--- src/rtl/fetch_sequencer.sv ---
// Instruction fetch sequencer: fetches a word from instruction memory, hands it
// to the IR, decodes the opcode, and runs an execute handshake before the next fetch.
module fetch_sequencer #(
    parameter logic [31:0] RESET_PC = 32'h0000_0000,
    parameter logic [5:0]  HALT_OP  = 6'h3F,
    parameter int unsigned TIMEOUT  = 16
) (
    input  logic        clk,
    input  logic        reset,
    input  logic        stall,
    output logic        mem_req,
    output logic [31:0] mem_addr,
    input  logic        mem_ack,
    input  logic [31:0] mem_rdata,
    output logic        ir_load,
    output logic [31:0] ir_data,
    input  logic [31:0] ir_q,
    output logic [5:0]  opcode,
    output logic        exec_start,
    input  logic        exec_done,
    input  logic        branch_taken,
    input  logic [31:0] branch_target,
    output logic [31:0] pc,
    output logic [15:0] instr_count,
    output logic        halt,
    output logic        fault,
    output logic [2:0]  state
);

    typedef enum logic [2:0] {
        S_IDLE   = 3'd0,
        S_FETCH  = 3'd1,
        S_LOAD   = 3'd2,
        S_DECODE = 3'd3,
        S_EXEC   = 3'd4,
        S_HALT   = 3'd5,
        S_FAULT  = 3'd6
    } state_e;

    localparam int WW = (TIMEOUT > 1) ? $clog2(TIMEOUT) : 1;
    localparam logic [WW-1:0] WAIT_LAST = WW'(TIMEOUT - 1);

    state_e        state_q, state_d;
    logic [31:0]   pc_q, pc_d;
    logic [31:0]   ir_data_q, ir_data_d;
    logic [5:0]    opcode_q, opcode_d;
    logic [15:0]   cnt_q, cnt_d;
    logic [WW-1:0] wait_q, wait_d;
    logic          first_q, first_d;
    logic          halt_q, halt_d;
    logic          fault_q, fault_d;

    // Only the opcode field of the IR is inspected here.
    logic unused_ir_bits;
    assign unused_ir_bits = ^ir_q[25:0];

    always_ff @(posedge clk or negedge reset) begin
        if (!reset) begin
            state_q   <= S_IDLE;
            pc_q      <= RESET_PC;
            ir_data_q <= '0;
            opcode_q  <= '0;
            cnt_q     <= '0;
            wait_q    <= '0;
            first_q   <= 1'b0;
            halt_q    <= 1'b0;
            fault_q   <= 1'b0;
        end else begin
            state_q   <= state_d;
            pc_q      <= pc_d;
            ir_data_q <= ir_data_d;
            opcode_q  <= opcode_d;
            cnt_q     <= cnt_d;
            wait_q    <= wait_d;
            first_q   <= first_d;
            halt_q    <= halt_d;
            fault_q   <= fault_d;
        end
    end

    always_comb begin
        state_d = state_q;
        unique case (state_q)
            S_IDLE:   if (!stall) state_d = S_FETCH;
            S_FETCH: begin
                if (mem_ack)
                    state_d = S_LOAD;
                else if (wait_q == WAIT_LAST)
                    state_d = S_FAULT;
            end
            S_LOAD:   state_d = S_DECODE;
            S_DECODE: state_d = (ir_q[31:26] == HALT_OP) ? S_HALT : S_EXEC;
            S_EXEC:   if (exec_done) state_d = S_IDLE;
            default:  state_d = state_q;
        endcase
    end

    always_comb begin
        pc_d      = pc_q;
        ir_data_d = ir_data_q;
        opcode_d  = opcode_q;
        cnt_d     = cnt_q;
        wait_d    = wait_q;
        if (state_q == S_FETCH) begin
            if (mem_ack) begin
                ir_data_d = mem_rdata;
                wait_d    = '0;
            end else if (wait_q != WAIT_LAST) begin
                wait_d = wait_q + WW'(1);
            end
        end
        if (state_q == S_DECODE)
            opcode_d = ir_q[31:26];
        if (state_q == S_EXEC && exec_done) begin
            pc_d  = branch_taken ? branch_target : pc_q + 32'd4;
            cnt_d = cnt_q + 16'd1;
        end
        // EXECUTE is only ever entered from DECODE, so this marks its first cycle.
        first_d = (state_q == S_DECODE);
        halt_d  = (state_d == S_HALT);
        fault_d = (state_d == S_FAULT);
    end

    always_comb begin
        mem_req    = (state_q == S_FETCH);
        ir_load    = (state_q == S_LOAD);
        exec_start = (state_q == S_EXEC) && first_q;
    end

    assign mem_addr    = pc_q;
    assign pc          = pc_q;
    assign ir_data     = ir_data_q;
    assign opcode      = opcode_q;
    assign instr_count = cnt_q;
    assign halt        = halt_q;
    assign fault       = fault_q;
    assign state       = state_q;

endmodule

--- config.mk ---
export PLATFORM = ihp-sg13g2
export DESIGN_NAME = fetch_sequencer
export DESIGN_NICKNAME = d
export VERILOG_FILES = /design/src/rtl/fetch_sequencer.sv
export SDC_FILE = /design/constraint.sdc
export NUM_CORES = 1
export LEC_CHECK = 0
export ABC_AREA = 1
export BUFFER_PORTS_ARGS = -buffer_cell sg13g2_buf_2
export CORE_ASPECT_RATIO = 1.4
export CORE_MARGIN = 17
export CORE_UTILIZATION = 40
export DETAILED_ROUTE_END_ITERATION = 10
export GPL_TIMING_DRIVEN = 1
export PLACE_DENSITY = 0.73
export SYNTH_ARGS = -nofsm -noshare
export SYNTH_HDL_FRONTEND = slang
export SYNTH_SLANG_ARGS = --single-unit
--- constraint.sdc ---
create_clock -name clk -period 2.4 [get_ports clk]
set_input_delay 0.12 -clock clk [delete_from_list [all_inputs] [get_ports clk]]
set_output_delay 0.12 -clock clk [all_outputs]
set_load 0.05 [all_outputs]
## Word-level counts from Yosys, hierarchy flattened

Index checks and enable logic that the tools add are counted.

| operators by class | value |
|---|---|
| reduce and logical (&&, ||, !) cells | 6 |
| muxes and demuxes | 9 |
| add/subtract/negate cells | 3 |
| eq/ne operators | 9 |

Operators with widths:

| cell | count |
|---|---|
| adder 32 x 3 -> 32 bit (second input constant) | 1 |
| two-way mux 32 bit | 1 |
| adder 16 x 1 -> 16 bit (second input constant) | 1 |
| one-hot mux 3 bit (5 select lines) | 1 |
| two-way mux 3 bit | 4 |
| == test 3 bit (second input constant) | 3 |
| two-way mux 4 bit | 2 |
| == test 3 x 2 -> 1 bit (second input constant) | 2 |
| == test 6 bit (second input constant) | 1 |
| adder 4 x 1 -> 4 bit (second input constant) | 1 |
| == test 4 bit (second input constant) | 1 |
| != test 4 bit (second input constant) | 1 |
| AND reduction 2 bit | 2 |
| == test 3 x 1 -> 1 bit (second input constant) | 1 |
| logical NOT 3 bit | 1 |
| logical AND 1 bit | 2 |
| nonzero test 2 bit | 1 |
| two-way mux 1 bit | 1 |

| word-level totals | value |
|---|---|
| bits in registers | 96 |

## Logic depth before layout (Yosys ltp)

| logic depth | value |
|---|---|
| depth in word-level cells | 5 |
| gate-level depth with buffers | 14 |
| gate-level depth less buffers | 14 |

## Worst setup path before layout

OpenSTA, ideal clock, no wires.

| timing | value |
|---|---|
| kind | reg-to-reg |
| from | reg pc_q[4] (netlist: mem_addr[4]) |
| to | reg pc_q[31] (netlist: mem_addr[31]) |
| arrival | 2.566 ns |
| data required time | 2.280 ns |
| setup slack | -0.286 ns |
| stages on the path, launching flop included | 15 |
| path buffers | 0 |
| cell sequence | dfrbpq_1 nand3_1 nor3_2 nand4_1 nor3_2 nand4_1 nor3_2 nand4_1 nor3_2 nand4_1 nor3_2 nand3_1 nand2b_1 nand3_1 nand2_1 |

| between the ends | value |
|---|---|
| longest elaborated chain between the ends | 2 |

Ends and longest elaborated chain:

| what | line | RTL |
|---|---|---|
| from (decl) | 44 | `logic [31:0] pc_q, pc_d;` |
| from (signal assigned) | 70 | `pc_q <= pc_d;` |
| adder 32 x 3 -> 32 bit | 115 | `pc_d = branch_taken ? branch_target : pc_q + 32'd4;` |
| two-way mux 32 bit | 115 |  |

No other way between the ends.
A chain may end at the register's enable or synchronous reset.

## Worst setup path after layout

| timing | value |
|---|---|
| from | reg pc_q[2] (netlist: mem_addr[2]) |
| to | reg pc_q[29] (netlist: mem_addr[29]) |

Same word-level chain as after synthesis.

==> impl_metrics.yaml <==
worst_setup_path:
  reg2reg_to: "mem_addr[29]$_DFFE_PN0P_"
  max_stage_delay_ps: 210
  crit_path_start_kind: "flop"
  worstPathMaxFanout: 6
  r2r_slack_ps: 80
  r2r_start: "mem_addr[2]$_DFFE_PN0P_"
  path_buf_inv: 2
  crit_slowest_cell: "nor3_2"
  path_class: "reg2reg"
  arrival_ps: 2480
  path_delay_family: "simple AND/OR/NAND/NOR gates"
  path_cells: "nand3_1 -> nor3_2 -> nand4_1 -> nor3_2 -> nand4_1 -> nor3_2 -> nand4_1 -> nor3_2 -> nand4_1 -> nor3_2 -> buf_1 -> inv_2 -> nor2_2 -> nor2_1 -> o21ai_1"
  cp_common_cell: "nor3_2"
  reg2reg_depth: 15
  cp-end-kind: "flop"
  required_ps: 2570
grt:
  global_route.usage.total_pct: 8.20
  antenna_found_initial: 0
  use_metal3_pct: 11.0
  grt_pass1_wl_microns: 28200
  grt_busiest_layer: "Metal2"
  metal2_usage_pct: 23.2
  grt_max_degree: 17
  metal4_usage_pct: 0.271
  overflow: 0
  grt_pass1_vias: 3933
routing:
  dr.pass1.iters: 4
  drc: 0
  vias_per_cell: 5.62
  vias: 3967
  final_antenna_net_count: 0
  drtIter0Drc: 285
  route.detailed.wl_per_inst_microns: 28.3
  routed_wl_microns: 20000
die:
  initial_core_util_pct: 41.3
  rows: 43
  die_h_microns: 201
  ios: 228
  taps: 0
  die_area_sq_um: 30900
  die_x_microns: 154
  core_sq_um: 19300
sta:
  rsz0062_at_grt: "yes"
  finalSetupViolations: 0
  hold_violations: 0
  max_slew_margin_pct: 84.0
  period_minus_slack_ps: 2320
  tightest_slew_ps: 401
  clock-skew-final_ps: 4.34
  fmax_ghz: 0.432
  whs_ps: 15.8
  fin_tns_setup_ps: 0
  drv_fanout: 1
  min_period_over_period_pct: 96.5
  maxSlewViolCount: 0
clock_tree:
  cts.sinks: 96
  clockRootBuffer: "buf_8"
  numCtsBuffers: 17
  cts_tree: "built"
  htreeDepth: 4
  clock_latency_ps: 290
  clk_pin_slew_ps: 30
  cts_buffer_depth: 2
power_and_ir_drop:
  power_switching_share_pct: 37.3
  clkPwrFrac_pct: 18.8
  power_density_nw_per_um2: 733
  power_mw: 8.26
  combPwrFrac_pct: 39.1
  p_int_mw: 5.18
  vdd_drop_max_v: 0.0188
  p_switching_mw: 3.08
  power_frac_seq_pct: 42.1
  p_leak_nw: 600
layout:
  final_layout_size_suffix_gt1_share_pct: 32.9
  layout_common_cells: "204 x buf_2, 92 x dfrbpq_1, 64 x buf_1, 40 x nand2_1, 40 x mux2_1"
  diodes: 0
  fin_util_pct: 58.3
  final_common_cell: "buf_2"
  area_growth_syn_to_layout_pct: 41.0
  finalInstanceArea_sq_um: 11300
  final_nets: 795
synth:
  synthTopCellsByArea: "dfrbpq_1 59%, mux2_1 9.1%, a22oi_1 3.9%"
  synth_top_area_cell: "dfrbpq_1"
  syn_nets: 535
  synth_ff_type: "dfrbpq_1"
  synth_cell_types: 24
  synth_top_area_share_pct: 58.8
  muxShareOfSynthArea_pct: 9.07
  syn-mean-instance-area_sq_um: 18.5
  yosys.area_share.simple_pct: 14.5
  synth.yosys.warnings: 1
  synth.yosys.seq_area_share_pct: 58.8
  netlist_area_sq_um: 8000
  synth_compound_area_share_pct: 8.36
  synth_comb_area_leader: "simple AND/OR/NAND/NOR gates"
  ys_ff_latch: 96
  synth-xor-area-share_pct: 2.90
  synth_cells: 433
worst_hold_path:
  hp-start: "branch_target[1]"
  min_path_cells: 2
  min_to: "mem_addr[1]$_DFFE_PN0P_"
  hold_class: "in2reg"
outcome:
  violations: "max-fanout violations"
  status: "finished with violations"
place:
  place_congestion: 0.571
  port_buffers: 201
  hpwl_microns: 15200
  placed_cell_area_sq_um: 9800
flow_run:
  cap_violations: 0
## worst max path at each step
stage | endpoint | cells past startpoint | slack (ps) | from
2_1_floorplan | mem_addr[31]$_DFFE_PN0P_ | 14 | -180 | mem_addr[4]$_DFFE_PN0P_
3_3_place_gp | mem_addr[31]$_DFFE_PN0P_ | 14 | 70 | mem_addr[4]$_DFFE_PN0P_
3_5_place_dp | mem_addr[31]$_DFFE_PN0P_ | 14 | -10 | mem_addr[4]$_DFFE_PN0P_
4_1_cts | mem_addr[31]$_DFFE_PN0P_ | 14 | 70 | mem_addr[4]$_DFFE_PN0P_
5_1_grt | mem_addr[29]$_DFFE_PN0P_ | 15 | -130 | mem_addr[2]$_DFFE_PN0P_
6_report | mem_addr[29]$_DFFE_PN0P_ | 15 | 80 | mem_addr[2]$_DFFE_PN0P_
## state kept, by name (all words and copies together) (netlist names)
name and flops:
opcode 6, fault 1, state 3, instr_count 16, halt 1, wait_q 4, first_q 1, mem_addr 32
ir_data 32
## power groups by stage
stage | logic, mW | clock network [mW] | registers, mW
finish | 3.23 | 1.55 | 3.48
global route | 3.38 | 1.64 | 3.55
CTS | 3.20 | 1.58 | 3.48
detailed placement | 3.18 | 0 | 3.49
global placement | 3.15 | 0 | 3.47
floorplan | 1.27 | 0 | 4.44
## metrics by stage
| stage | instances | setup slack (ps) |
|---|---|---|
| after floorplan | 433 | -177 |
| final | 706 | 83.4 |
| after detailed placement | 629 | -12.3 |
| after global placement | 629 | 72.0 |
| after CTS | 679 | 65.7 |
| after global routing | 706 | -126 |
## worst reg2reg max path: stages, from the launching register on
cell and delay (ps):
dfrbpq_2 200, nand3_1 140, nor3_2 110, nand4_1 190
nor3_2 130, nand4_1 160, nor3_2 170, nand4_1 180
nor3_2 180, nand4_1 190, nor3_2 210, buf_1 120
inv_2 40, nor2_2 40, nor2_1 40, o21ai_1 90
## kinds of logic after synthesis
logic type,Yosys count
buffers and inverters,79
XOR/XNOR,16
AND/OR/NAND/NOR,135
flip-flops,96
AO/OA/AOI/OAI,67
multiplexers,40
## layer usage
layer	routed length (microns)	part of all wire, %
Metal2	12200	61
Metal3	7190	36
Metal4	606	3.0
Metal5	0	0
## synth_stat cells, drive strengths merged (7+ instances only)
cell type and instances:
nand3 20, mux2 40, o21ai 22, buf 44, a21oi 14, nand2 40
nor2b 7, xnor2 9, dfrbpq 96, nand4 7, inv 35, nor3 12
xor2 7, nor2 31, nand2b 11, a22oi 29
## cell type report
class | count | area, sq um
Timing Repair Buffer | 285 | 2730
Multi-Input combinational cell | 258 | 2790
Sequential cell | 96 | 4710
Clock buffer | 32 | 858
Fill cell | 990 | 8070
Inverter | 35 | 192
## repair_timing
action	4_1_cts	5_1_grt
gates resized for setup	0	2
hold endpoints to repair	17	15
setup buffers	1	12
hold buffers	17	15
endpoints found under the setup margin	2	6
pin swaps	1	4
Note: power is estimated with default switching activity, not from simulation.
